**config.mk**
```make
export PLATFORM = ihp-sg13g2
export DESIGN_NAME = rll_keyed_datapath_seq
export DESIGN_NICKNAME = d
export VERILOG_FILES = /design/src/rtl/rll_keyed_datapath_seq.sv
export SDC_FILE = /design/constraint.sdc
export NUM_CORES = 1
export LEC_CHECK = 0
export BUFFER_PORTS_ARGS = -buffer_cell sg13g2_buf_2
export CAP_MARGIN = 20
export CORE_MARGIN = 24
export CORE_UTILIZATION = 55
export DETAILED_ROUTE_END_ITERATION = 12
export PLACE_DENSITY = 0.83
export SYNTH_ARGS = -nofsm -noshare
export SYNTH_HDL_FRONTEND = slang
export SYNTH_SLANG_ARGS = --single-unit
```
**constraint.sdc**
```tcl
create_clock -name clk -period 1.2 [get_ports clk]
set_clock_uncertainty 0.05 [all_clocks]
set_input_delay 0.12 -clock clk [delete_from_list [all_inputs] [get_ports clk]]
set_output_delay 0.12 -clock clk [all_outputs]
set_load 0.01 [all_outputs]
```
**src/rtl/rll_keyed_datapath_seq.sv**
```systemverilog
// Sequential RLL key-gated datapath: serial valid/ready key load, then XOR/XNOR gating into a registered output.
// Optional feature macro RLL_LOAD_LIMIT_EN: limits key loads to MAX_LOADS, then asserts lockout until reset.
module rll_keyed_datapath_seq #(
  parameter int                KEY_W     = 32,
  parameter int                DATA_W    = 32,
  parameter logic [KEY_W-1:0]  POL_MASK  = '0,
  parameter int                MAX_LOADS = 4
) (
  input  logic              clk,
  input  logic              rst,
  input  logic              load_start,
  input  logic              key_bit,
  input  logic              key_valid,
  output logic              key_ready,
  output logic              armed,
  input  logic [DATA_W-1:0] data_in,
  input  logic              data_in_valid,
  output logic [DATA_W-1:0] data_out,
  output logic              data_out_valid,
  output logic              lockout
);

  localparam int CW = $clog2(KEY_W + 1);

  typedef enum logic [1:0] {
    S_IDLE  = 2'd0,
    S_LOAD  = 2'd1,
    S_ARMED = 2'd2
  } state_t;

  if (KEY_W < 2 || MAX_LOADS < 1) begin : g_bad_param
    $error("rll_keyed_datapath_seq: KEY_W must be >= 2 and MAX_LOADS >= 1");
  end

  state_t            r_state;
  state_t            w_state_nxt;
  logic [KEY_W-1:0]  r_key;
  logic [CW-1:0]     r_bit_cnt;
  logic [DATA_W-1:0] r_data_out;
  logic              r_data_out_valid;
  logic [DATA_W-1:0] w_gated;
  logic              w_clear;
  logic              w_accept;
  logic              w_locked;
  logic              w_limit_hit;

  // ---------------------------------------------------------------------------
  // Optional load limiter
  // ---------------------------------------------------------------------------
`ifdef RLL_LOAD_LIMIT_EN
  localparam int LC_W = $clog2(MAX_LOADS + 1);

  logic [LC_W-1:0] r_load_cnt;
  logic            r_lockout;
  logic            w_count_load;
  logic            w_lock_now;

  // A counted load is a real IDLE/ARMED -> LOAD transition, never a restart inside LOAD.
  assign w_count_load = w_clear && (r_state != S_LOAD) && (w_state_nxt == S_LOAD);
  assign w_lock_now   = w_clear && (w_state_nxt == S_IDLE);
  assign w_locked     = r_lockout;
  assign w_limit_hit  = (r_load_cnt == LC_W'(MAX_LOADS));

  always_ff @(posedge clk) begin
    if (rst) begin
      r_load_cnt <= '0;
      r_lockout  <= 1'b0;
    end else begin
      if (w_count_load && !w_limit_hit) r_load_cnt <= r_load_cnt + LC_W'(1);
      if (w_lock_now) r_lockout <= 1'b1;
    end
  end

  assign lockout = r_lockout;
`else
  assign w_locked    = 1'b0;
  assign w_limit_hit = 1'b0;
  assign lockout     = 1'b0;
`endif

  // ---------------------------------------------------------------------------
  // FSM: next-state and key-register control
  // ---------------------------------------------------------------------------
  // NOTE: every signal gets a default before the case so no path leaves it unassigned, which would infer a latch.
  always_comb begin
    w_state_nxt = r_state;
    w_clear     = 1'b0;
    w_accept    = 1'b0;
    unique case (r_state)
      S_IDLE, S_ARMED: begin
        if (load_start && !w_locked) begin
          w_clear = 1'b1;
          if (w_limit_hit) w_state_nxt = S_IDLE;
          else             w_state_nxt = S_LOAD;
        end
      end
      S_LOAD: begin
        if (load_start) begin
          w_clear = 1'b1;
        end else if (key_valid) begin
          w_accept = 1'b1;
          if (r_bit_cnt == CW'(KEY_W - 1)) w_state_nxt = S_ARMED;
        end
      end
      default: w_state_nxt = S_IDLE;
    endcase
  end

  // NOTE: sequential state uses non-blocking assignments so every register samples pre-edge values.
  always_ff @(posedge clk) begin
    if (rst) begin
      r_state   <= S_IDLE;
      r_key     <= '0;
      r_bit_cnt <= '0;
    end else begin
      r_state <= w_state_nxt;
      if (w_clear) begin
        r_key     <= '0;
        r_bit_cnt <= '0;
      end else if (w_accept) begin
        for (int i = 0; i < KEY_W; i++) begin
          if (r_bit_cnt == CW'(i)) r_key[i] <= key_bit;
        end
        r_bit_cnt <= r_bit_cnt + CW'(1);
      end
    end
  end

  assign key_ready = (r_state == S_LOAD);
  assign armed     = (r_state == S_ARMED);

  // ---------------------------------------------------------------------------
  // Key gates and output register
  // ---------------------------------------------------------------------------
  for (genvar i = 0; i < DATA_W; i++) begin : g_gate
    localparam int K = i % KEY_W;
    // XNOR is XOR with an inverted output, so the polarity bit folds in as a third XOR term.
    assign w_gated[i] = data_in[i] ^ r_key[K] ^ POL_MASK[K];
  end

  always_ff @(posedge clk) begin
    if (rst) begin
      r_data_out       <= '0;
      r_data_out_valid <= 1'b0;
    end else begin
      r_data_out_valid <= armed && data_in_valid;
      if (armed && data_in_valid) r_data_out <= w_gated;
    end
  end

  assign data_out       = r_data_out;
  assign data_out_valid = r_data_out_valid;

endmodule

```
# == After elaboration in Yosys (flattened, before gate mapping) ==
# Index checks and enable logic that the tools add are counted.
# totals
regBits,73
in_bits,38
out_inout_bits,36
# op_classes
addsub,1
n_eq_ne,37
muxes,10
bitwise_logic,32
n_reduce_logical,39
# op_table
operator,n
== test 6 x 5 -> 1 bit (second input constant),16
AND reduction 2 bit,32
== test 6 x 4 -> 1 bit (second input constant),8
bitwise XOR 1 bit,32
== test 6 x 3 -> 1 bit (second input constant),4
== test 6 x 2 -> 1 bit (second input constant),2
2-to-1 mux 2 bit,4
adder 6 x 1 -> 6 bit (second input constant),1
== test 6 x 1 -> 1 bit (second input constant),1
logical NOT 6 bit,1
inequality test 2 bit (second input constant),3
2-to-1 mux 1 bit,5
one-hot mux 2 bit (2 select lines),1
AND reduction 4 bit,1
OR reduction 2 bit,2
OR reduction 3 bit,1
== test 2 x 1 -> 1 bit (second input constant),1
== test 2 bit (second input constant),1
logical NOT 2 bit,1
inequality test 2 x 1 -> 1 bit (second input constant),1
logical AND 1 bit,1

# == Depth between registers and ports, before layout ==
# Gate-level depths: netlist of the first run.
# logic_depth
ltp_word,5
depth_mapped,6

# == Worst setup path after synthesis of the first run ==
# No wires, ideal clock.
# synth_path
kind,register to register
startpoint,reg r_state[0]
endpoint,reg r_key[15]
t_arrival_ns,0.836
setup_slack_ns,0.196
path_stages_with_launch,5
path_buffers,0
synth_period_minus_slack_ns,1.004
cell_sequence,dfrbpq_1 -> nand2b_2 -> nor4_2 -> nand3b_1 -> mux2_1
# synth_between
elab_chain_cells,4
word_cells_on_any_way,8
cone_classes,2 x eq/ne; 2 x mux; 4 x reduce/logical
# synth_lines
item,line_no,text
"start, declared",35,state_t r_state;
"start signal, assigned",116,r_state <= w_state_nxt;
"== test 2 x 1 -> 1 bit, or another cell as far along",89,unique case (r_state)
OR reduction 3 bit (no source line),-,
2-to-1 mux 1 bit,-,
OR reduction 2 bit (no source line),-,
"end signal, assigned by index",122,if (r_bit_cnt == CW'(i)) r_key[i] <= key_bit;
"end, declared",37,logic [KEY_W-1:0] r_key;
# Parallel ways exist; a longest one is shown, timed or not.
# A chain may end at the register's enable or synchronous reset.

# == Worst setup path after layout of the first run ==
# layout_path
startpoint,in load_start
endpoint,reg r_key[12]
# layout_between
elab_chain_cells,3
word_cells_on_any_way,6
cone_classes,4 x mux; 2 x reduce/logical
# layout_lines
item,line_no,text
"start, declared",11,"input logic load_start,"
2-to-1 mux 1 bit (on tied branches),"98, 91",
2-to-1 mux 1 bit (on tied branches),-,
AND reduction 2 bit (no source line) / OR reduction 2 bit (equally long branches),-,
# Parallel ways exist; a longest one is shown, timed or not.

==> results by stage, run 1 <==
Min path:
- The min-delay analysis places its worst path in the category in2reg.

Die:
- The number of well-tap cells placed is 0.
- The I/O pin count is 74.
- Once the floorplan was initialized, standard cells occupied about 58% of the core.
- In this run the standard cell core region covers around 12,000 µm².
- The horizontal die dimension is 159 µm.
- The floorplan has 28 rows.
- The die area is 25,300 µm².
- The overall die height is 159 µm.

Power:
- The combinational share of power is around 4.6%.
- The internal power contribution is 0.00444 W.
- The cell area power density is 578 nW/µm².
- Across the VDD grid, the largest voltage drop is 9.28 mV.
- In this run the static leakage power is approximately 230 nW.
- Sequential cells burn 63.1% of the power.
- Of the total power, the share spent switching nets is 15.0%.
- The switching power summed over all nets is ~0.00078 W.
- In this run, the clock network consumes 32.3% of the power.
- The total power of the final layout is 0.00522 W.

Cells and area:
- The number of nets in the final layout is between 600 and 700.
- The share of layout cells above drive strength 1 is 19.8%.
- The non-filler instance count after layout is ~600.
- The final design area excluding fillers is 9040 µm².
- The antenna diode count is 0.
- The number of inserted filler cells in the final layout is 480.
- From synthesis to final layout, the design area changed by 33.1%.

Synthesis:
- In the post-synthesis netlist, the biggest area contributors are dfrbpq_1 53%, mux2_1 8.6%, xor2_1 7.3%.
- The commonest register cell after synthesis is dfrbpq_1.
- Synthesis inferred 73 register bits.
- For this run, the register share of the synthesized area comes to about 53%.
- A synthesized cell averages 17.8 µm².
- Synthesis produced 382 cells.
- The cell area after synthesis is 6790 µm².
- Summed over all instances, the cell type with the most area after synthesis is dfrbpq_1.
- The most frequent cell after synthesis is dfrbpq_1.
- The share of the synthesized area in the top cell type is 52.7%.
- For this run, the number of Yosys warnings is 1.
- In the synthesized netlist, the cells that appear most often are 73 x dfrbpq_1, 67 x nor2_1, 40 x and2_1.
- The count of unique library cells instantiated by Yosys is 31.

Detailed routing:
- For this block, the initial DRC count from the detailed router was 107.
- Wire segments on Metal4 add up to 304 µm in the final route.
- After detailed routing, the number of vias per cell comes to 5.16.
- In the routed design, unresolved DRC markers number 0.
- Once detail routing completed, the nets flagged for antenna violations numbered 0.
- The wire length on Metal2 is ~7800 µm.
- The routed layout has just over 3,000 vias.
- For this block, the routed nets add up to about 14,000 µm of wire.
- The routed design uses between 5000 and 6000 µm of Metal3 wire.
- For this run, the detailed router's first-pass iteration total came to 4.
- Dividing the detail-routed wire length by the instance count gives 23.0 µm.

Placed design:
- The total placed cells including tap cells is 540.
- The congestion estimate from routability-driven global placement came to between 0.5 and 0.6.
- The placed standard-cell area is 8070 µm².
- Detailed placement ended at an HPWL of roughly 10,000 µm.
- The total of buffers placed on input and output ports is 72.

STA:
- The final worst-path cycle share is 96.3%.
- The achievable clock frequency is 865 MHz.
- The final hold violation count came to 0.
- The slew at the pin closest to its max-slew limit is 317 ps.
- Subtracting the final worst setup slack from the clock period gives between 1000 and 1500 ps.
- The number of max-fanout violations in the final report is 1.
- The count of final setup violators is 0.
- The final count of pins violating max slew is 0.
- The final-layout setup total negative slack is 0 ps.
- In this run the tightest slew margin relative to its limit is 87.4%.

Global routing:
- The number of antenna violations at the first check in global routing is 0.
- The first-pass GRT wire length is between 20,000 and 25,000 µm.
- Global routing used 7.52% of the available tracks across all layers.
- The largest net degree at the start of global routing is 17.
- The via count of the first global-routing pass is roughly 3,300.
- The aggregate global routing overflow is 0.

Clock tree:
- The clock-pin slew on the worst setup and hold paths is 30 ps.
- The number of levels in the clock H-tree is 4.
- The number of buffers created by CTS is 17.
- TritonCTS built the clock tree.
- The root buffer cell chosen for the clock tree is buf_4.
- The clock passes through at most 2 buffers.
- The later-pin clock latency in the skew report is 330 ps.
- CTS saw 73 sinks.

Setup path:
- The maximum fanout count along the critical path is 8.
- At the worst endpoint, the arrival time is 1320 ps.
- The worst setup path is of the in2reg kind.
- The required time of the critical path is 1370 ps.
- The library cell contributing the largest single delay on the critical path is dlygate4sd3_1.
- On the worst path, the slowest cell contributes a delay of approximately 360 ps.
- The critical path goes through dlygate4sd3_1 > buf_2 > nand2b_2 > nor3_2 > nand2_1 > mux2_1.
- The critical path launch point type is an input pin.
- The worst setup path is captured at a flip-flop.

Status:
- The checks that failed: fanout limit.
- The run finished, with violations left.

Flow run:
- Max-cap violations in this run came to 0.
-- cells in the final DEF, fill, tap and decap left out, types with 2 or more instances in the layout --
| master | Yosys | routed |
|---|---|---|
| mux2_1 | 32 | 32 |
| nand3b_1 | 2 | 2 |
| buf_1 | 11 | 25 |
| dlygate4sd3_1 | 0 | 32 |
| xor2_1 | 34 | 34 |
| nor3_1 | 38 | 38 |
| nor3_2 | 5 | 5 |
| buf_2 | 9 | 81 |
| buf_8 | 1 | 17 |
| nand2_1 | 36 | 36 |
| tiehi | 1 | 73 |
| and2_1 | 40 | 39 |
| nand2b_2 | 3 | 3 |
| dfrbpq_1 | 73 | 72 |
| buf_4 | 2 | 4 |
| nand4_1 | 2 | 2 |
| inv_1 | 6 | 13 |
| nor2_1 | 67 | 67 |
| o21ai_1 | 2 | 2 |
| xnor2_1 | 3 | 3 |
| nand2b_1 | 2 | 2 |
| nor4_2 | 3 | 3 |
-- critical path, delay by kind of cell --
family        cells  cell delay, ps
simple gates      3             590
mux               1             160
buf+inv           2             450
-- sequential cells by signal, indices dropped and copies added (netlist names) --
signal	flops
data_out_valid	1
r_bit_cnt	6
r_state	2
r_key	32
data_out	32
-- what timing repair did --
item / in CTS / in global routing
endpoints found under the setup margin: 0 / 32
hold endpoints to repair: 33 / 0
hold buffers: 32 / 0
gates resized for setup: 0 / 3
setup buffers: 0 / 1
-- worst paths after layout --
kind / startpoint / endpoint / slack, ps / depth (start not counted)
worst max register to register: r_state[0] / r_key[10] / 50 / 4
worst max-delay path: load_start / r_key[12] / 40 / 6
worst min register to register: data_out[26] / data_out[26] / 270 / 2
worst min-delay path: data_in[8] / data_out[8] / 20 / 4
-- final cells by class --
class | instances | area [µm²] | area share [%]
timing repair buffer | 142 | 1510 | 16.7
tie | 74 | 537 | 5.94
sequential | 73 | 3580 | 39.6
multi-input combinational | 278 | 2950 | 32.7
clock buffer | 17 | 392 | 4.34
clock inverter | 7 | 38.1 | 0.422
inverter | 6 | 32.7 | 0.361
-- stage by stage --
stage	worst slack, ps	hold WS (ps)	utilization, %
CTS	16.2	1.60	76.9
floorplan	196	193	-
global route	-4.32	20.9	77.0
global placement	72.4	253	68.8
detailed placement	50.8	254	68.8
finish	44.3	16.3	77.0
-- power by group through the flow --
stage / Combinational, W / Sequential, W / Clock [W]
2_1_floorplan: 0.0000945 / 0.00333 / 0
3_3_place_gp: 0.000159 / 0.00333 / 0
3_5_place_dp: 0.000163 / 0.00333 / 0
4_1_cts: 0.000229 / 0.00330 / 0.00171
5_1_grt: 0.000260 / 0.00329 / 0.00182
6_report: 0.000238 / 0.00330 / 0.00169
-- logic make-up after synthesis --
kind of cell / Yosys count / synth area share (%)
other: 2 / 0.214
AOI/OAI and AO/OA: 5 / 0.828
DFF: 73 / 52.7
xor gates and xnor gates: 37 / 7.91
muxes: 32 / 8.55
buffers and inverters: 29 / 3.63
and+or+nand+nor: 204 / 26.2
-- routing by layer --
layer   part of all wire, %  track usage, %  vias to the layer above
Metal5                    0               0                        -
Metal4                  2.2               0                        0
Metal3                   41            11.1                       51
Metal2                   57            19.9                     1376
Metal1                    -               -                     1651
Note: power is estimated with default switching activity, not from simulation.
==> run 2, diff against run 1 <==
--- a/config.mk
+++ b/config.mk
@@ -11,6 +11,7 @@
 export CORE_UTILIZATION = 55
 export DETAILED_ROUTE_END_ITERATION = 12
 export PLACE_DENSITY = 0.83
+export SETUP_SLACK_MARGIN = 0.3
 export SYNTH_ARGS = -nofsm -noshare
 export SYNTH_HDL_FRONTEND = slang
 export SYNTH_SLANG_ARGS = --single-unit
==> run 2 against run 1 <==
The run ends with fanout limit, setup timing unresolved. Largest power group unchanged. Critical path type is now reg2reg. Global-route usage rose by 2.0 points. Clock power grew 12%. Total power is 6.5% higher. Highest routed layer is now Metal5.
==> results by stage, run 2 (synthesis gave the netlist of run 1 again) <==
Status:
- The run finished, with violations left.
- The checks that failed: fanout limit, setup timing.

Cells and area:
- Relative to the synthesized area, the layout overhead comes to 58.8%.
- In the final layout, the share of cells above drive strength 1 is 41.7%.
- For this run, the number of standard cells in the final layout without fillers is approximately 650.
- The leading cell type in the layout, fill and taps excluded is buf_2.
- In the layout the commonest cells are 87 x buf_2, 73 x tiehi, 64 x dfrbpq_1, 52 x nor2_2.
- The antenna diode count is 0.
- The filler cells instantiated in the layout total between 200 and 250.
- After the last flow step, the layout net total stands at between 600 and 700.

Global routing:
- The aggregate global routing overflow is 0.
- The total track usage is 9.49%.
- The via count of the first global-routing pass is 3,654.
- Entering global routing, the biggest net connects 17 pins.
- The number of antenna violations at the first check in global routing came to 0.
- The first-pass GRT wire length is 26,900 µm.

STA:
- The slew at the pin closest to its max-slew limit is between 200 and 300 ps.
- On the final layout, the worst hold slack is 18.2 ps.
- Measured against its own limit, the worst slew margin works out to between 80 and 90%.
- The achievable clock frequency is 830 MHz.
- The final hold violation count is 0.
- The count of final setup violators is 1.
- In the finished design, the share of the clock period the worst path needs comes to 100%.
- The minimum clock period after layout is 1210 ps.
- The final count of pins violating max slew is 0.
- Setup repair after global routing could not meet its margin everywhere.
- The number of max-fanout violations in the final report was 1.
- Once routing completed, OpenROAD measured the worst setup slack at -5.34 ps.

Setup path:
- The critical path launch point type is a flip-flop.
- At the worst endpoint, the arrival time is 1380 ps.
- Walking the worst path, the cells encountered are nand2b_2 > buf_1 > nor4_2 > buf_2 > nand2_2 > mux2_1.
- The maximum fanout count along the critical path is 7.
- The worst setup path is of the reg2reg kind.
- STA classifies the critical path endpoint as a flip-flop.
- The largest stage delay on the critical path is approximately 240 ps.
- The required time of the critical path is 1370 ps.
- The library cell contributing the largest single delay on the critical path is dfrbpq_2.
- The number of buffers and inverters on the critical path is 2.
- The kind of cell with the highest combined delay along the critical path is simple AND/OR/NAND/NOR gates.

Detailed routing:
- The average vias per placed instance is 6.28.
- After the first detailed-routing iteration, the DRC count stood at ~460.
- The average detailed-routed wire length per instance is 34.1 µm.
- The pre-antenna-repair detailed-routing pass consisted of 4 iterations.
- The routed wire length is 22,100 µm.
- After detailed routing, the number of remaining DRC violations is 0.
- The post-route antenna net violation count is 0.
- The routed layout has just over 4,000 vias.

Die:
- The die area is between 20,000 and 30,000 µm².
- The core box area is 11,700 µm².
- The number of well-tap cells placed is 0.
- The horizontal die dimension is 159 µm.
- The number of cell rows is 28.
- The I/O pin count is 74.
- For this configuration, the core starts out at a cell density of between 50% and 60%.
- The die is 159 µm tall.

Placed design:
- Including well taps, the total number of placed cells is approximately 540.
- At the end of routability-driven placement, the weighted congestion stood at between 0.5 and 0.6.
- The worst slack at placement is 30.5 ps.
- The total of buffers placed on input and output ports is 72.
- The half-perimeter wire length after detailed placement is just under 10,000 µm.

Power:
- The cell area power density is slightly above 500 nW/µm².
- The maximum vdd ir drop is 8.01 mV.
- The static power due to leakage is 189 nW.

Clock tree:
- The CTS tree is done.
- Clock tree synthesis selected as its root buffer the cell buf_4.
- The clock net sink count is 73.
- The clock-pin slew on the worst setup and hold paths is 40 ps.
- The number of buffers created by CTS is 17.
- The later-pin clock latency in the skew report is 340 ps.
- The maximum number of buffers from clock root to sink is 2.
- The clock tree synthesis step divided the H-tree into 4 levels.

Flow run:
- The number of max-capacitance violations reported is 0.

Min path:
- The class of the most critical hold timing path is in2reg.
## run 2: area by class of cell
class	count	area [µm²]	share of cell area, %
clock inverters	7	38.1	0.353
multi-input cells	278	3470	32.2
repair buffers	184	2660	24.7
flip-flops and latches	73	3590	33.3
tie cells	74	537	4.98
clock buffers	25	450	4.17
inverters	6	36.3	0.337
## run 2: repair_timing
item / 4_1_cts / 5_1_grt
pin swaps: 71 / 63
hold endpoints to repair: 32 / 0
setup endpoints to repair: 72 / 76
setup buffers: 23 / 22
gates resized for setup: 124 / 68
hold buffers: 32 / 0
## run 2: per-layer routing
metal   vias to the layer above  routed length, µm  track usage (%)
Metal3                      332               7930             12.6
Metal2                     1986              11700             26.5
Metal5                        -                 44                0
Metal1                     1740                  -                -
Metal4                        4               2420            0.631
## run 2: stage by stage
stage / TNS (ps) / area [µm²] / utilization, % / total power (W)
after floorplan: 0 / 7500 / - / 0.00344
after global placement: 0 / 8090 / 69.0 / 0.00349
after detailed placement: 0 / 8090 / 69.0 / 0.00350
after CTS: 0 / 10100 / 85.8 / 0.00537
after global routing: -216 / 10800 / 91.9 / 0.00568
final: -5.34 / 10800 / 91.9 / 0.00556
## run 2: worst register-to-register path: stages, from the launching register on
cell      delay (ps)
dfrbpq_2         240
nand2b_2         160
buf_1            120
nor4_2           150
buf_2            140
nand2_2           60
mux2_1           160
## run 2: final timing paths
| kind | startpoint | to | slack, ps | cells after the start |
|---|---|---|---|---|
| worst max-delay path | r_state[0] | r_key[2] | -5 | 6 |
| worst min-delay path | data_in[7] | data_out[7] | 20 | 4 |
| worst max register to register | r_state[0] | r_key[2] | -5 | 6 |
| worst min register to register | data_out[29] | data_out[29] | 270 | 2 |
## run 2: report_power, final
| group | total, W | internal, W | switching, W |
|---|---|---|---|
| clock | 0.00190 | 0.00110 | 0.000801 |
| combinational | 0.000361 | 0.000188 | 0.000173 |
| sequential | 0.00330 | 0.00329 | 0.00000429 |
| total | 0.00556 | 0.00458 | 0.000979 |
==> run 3, diff against run 2 <==
--- a/config.mk
+++ b/config.mk
@@ -7,7 +7,6 @@
 export LEC_CHECK = 0
 export BUFFER_PORTS_ARGS = -buffer_cell sg13g2_buf_2
 export CAP_MARGIN = 20
-export CORE_MARGIN = 24
 export CORE_UTILIZATION = 55
 export DETAILED_ROUTE_END_ITERATION = 12
 export PLACE_DENSITY = 0.83
==> run 3 against run 2 <==
The flow finishes with violations (hold timing, fanout limit). Register-to-register slack about the same. Utilization decreased by 5.2 points. Hold slack got worse by 21 ps. First-iteration DRC count decreased by 28%. Total power decreased by 2.3%. Critical path depth decreased by 1. Global-route usage about the same. Setup slack improved by 6.4 ps. Sequential share of layout area increased by 0.91 points. Largest cell class unchanged.
==> results by stage, run 3 (synthesis gave the netlist of run 1 again) <==
Status:
- The flow ran to the end, but the final reports show violations.
- The checks that failed: hold timing, fanout limit.

Clock tree:
- The number of buffers created by CTS is 17.
- The clock net sink count is between 70 and 80.
- In this run the number of H-tree levels came out at 4.
- The later-pin clock latency in the skew report is 340 ps.
- The CTS tree is done.
- The maximum number of buffers from clock root to sink is 2.
- The tree is rooted in a buf_4.
- Clock-pin slew was measured on the worst setup and hold paths at roughly 40 ps.

STA:
- The final hold violation count is 1.
- Setup repair after global routing could not meet its margin everywhere.
- Of the available clock period, the critical path in the final layout requires approximately 100%.
- The count of final setup violators is 0.
- Derived from the worst setup path, the maximum achievable clock frequency is 834 MHz.
- The number of max-fanout violations in the final report came to 1.
- In this run the tightest slew margin relative to its limit is 88.4%.
- The slew at the pin closest to its max-slew limit is 290 ps.
- The final count of pins violating max slew is 0.
- The tightest hold path in the finished design has a slack of -2.91 ps.
- The clock period could shrink to 1200 ps.

Detailed routing:
- The wire length on Metal2 is roughly 11,000 µm.
- The top layer reached by signal wires is Metal4.
- The first TritonRoute pass finished after 5 iterations.
- The post-route antenna net violation count is 0.
- The routed wire length is roughly 19,000 µm.
- After detailed routing, the number of vias per cell comes to 5.77.
- The routed design uses 6970 µm of Metal3 wire.
- The count of vias placed by the detailed router is between 3,000 and 4,000.
- The first routing iteration left 333 violations.
- The wire length on Metal4 is 1390 µm.
- The residual DRC count is 0.
- After detailed routing, the average wire length per cell comes to 29.2 µm.

Power:
- The static power due to leakage is 210 nW.
- IR analysis of the VDD net gives a maximum drop of ~13 mV.
- The cell area power density is 518 nW/µm².

Min path:
- The startpoint identified for the worst hold timing path is data_in[5].
- In this run the worst hold path is classified as in2reg.

Die:
- After floorplanning, the core was sized to cover between 10,000 and 15,000 µm².
- In this run the core area contains 29 standard-cell rows.
- The die covers 21,300 µm².
- 74 I/O pins were placed.
- From left edge to right edge, the die measures 146 µm.
- The number of well-tap cells placed is 0.
- The initial utilization of the core area, before any placement, comes to a little under three fifths.
- Measured along the y axis, the die boundary spans 146 µm.

Cells and area:
- The final design area excluding fillers is 10,500 µm².
- The final layout contains 671 nets.
- The layout has between 300 and 400 filler cells.
- In the layout the commonest cells are 83 x buf_2, 73 x tiehi, 65 x dfrbpq_1, 49 x nor2_2, 46 x buf_1.
- The area growth from synthesis to layout is 54.5%.
- The antenna diode count is 0.
- The post-route netlist has 39.8% of its cells at a drive strength greater than 1.
- The leading cell type in the layout, fill and taps excluded is buf_2.

Global routing:
- Entering global routing, the biggest net connects 17 pins.
- The total track usage is 9.52%.
- The number of antenna violations at the first check in global routing is 0.
- The via count of the first global-routing pass is 3,340.
- Global routing finished with a remaining overflow of 0.
- The first-pass GRT wire length is 22,800 µm.

Placed design:
- The global placer's final weighted congestion is 0.498.
- After detailed placement, the total cell area comes to 8070 µm².
- The half-perimeter wire length after detailed placement is a little over 9000 µm.
- Port buffering added 72 buffers.

Setup path:
- The capturing element type of the critical path is a flip-flop.
- The critical path start-end classification is reg2reg.
- Along the worst path, the maximum fanout reaches 6.
- For flop-to-flop paths, the worst setup slack is 1 ps.
- The beginning of the worst register-to-register path is r_bit_cnt[5].
- The arrival time at the worst endpoint is 1370 ps.
- The most critical setup path has its startpoint at r_bit_cnt[5].
- For the worst setup path, the data required time is 1370 ps.
- The critical path launch point type is a flip-flop.

Flow run:
- The number of max-capacitance violations reported is 0.
## run 3: area by class of cell
cell class                 count  area [µm²]  share of cell area (%)
multi-input combinational    278        3460                    32.9
inverter                       6        38.1                   0.363
timing repair buffer         183        2380                    22.7
clock buffer                  25         450                    4.29
sequential                    73        3590                    34.2
clock inverter                 7        38.1                   0.363
tie                           74         537                    5.12
## run 3: per-layer routing
layer,GRT usage (%),up-vias
Metal5,0,-
Metal4,0.108,0
Metal3,12.7,208
Metal2,27.2,1776
Metal1,-,1746
## run 3: critical path, cell delays in order, from the launching register on
cell	delay (ps)
dfrbpq_2	200
nand2b_2	180
buf_1	120
nor3_2	210
nand2_1	160
mux2_1	160
## run 3: what timing repair did
item                                   CTS  global route
setup buffers                           21            22
gates resized for setup                 88            83
endpoints found under the hold margin   33             0
hold buffers                            33             0
gates cloned                             0             0
setup endpoints to repair               73            75
pin swaps                               37            42
## run 3: metrics by stage
step / power [W] / instances / setup TNS [ps] / util, % / worst slack [ps]
3_5_place_dp: 0.00349 / 538 / 0 / 66.7 / 38.3
4_1_cts: 0.00536 / 624 / 0 / 80.7 / 152
5_1_grt: 0.00557 / 646 / -34.2 / 86.7 / -24.4
6_report: 0.00543 / 646 / 0 / 86.7 / 1.04
3_3_place_gp: 0.00349 / 538 / 0 / 66.7 / 76.4
2_1_floorplan: 0.00344 / 454 / 0 / - / 258
## run 3: power by group
part	total [W]	internal (W)	switching, W
Clock	0.00182	0.00110	0.000728
Sequential	0.00330	0.00329	0.00000295
Combinational	0.000309	0.000151	0.000158
Total	0.00543	0.00454	0.000889
## run 3: path summary, 6_finish.rpt
kind / endpoint / depth (start not counted)
setup / recovery: r_key[26] / 5
hold / removal: data_out[5] / 4
setup reg to reg: r_key[26] / 5
hold reg to reg: data_out[26] / 2
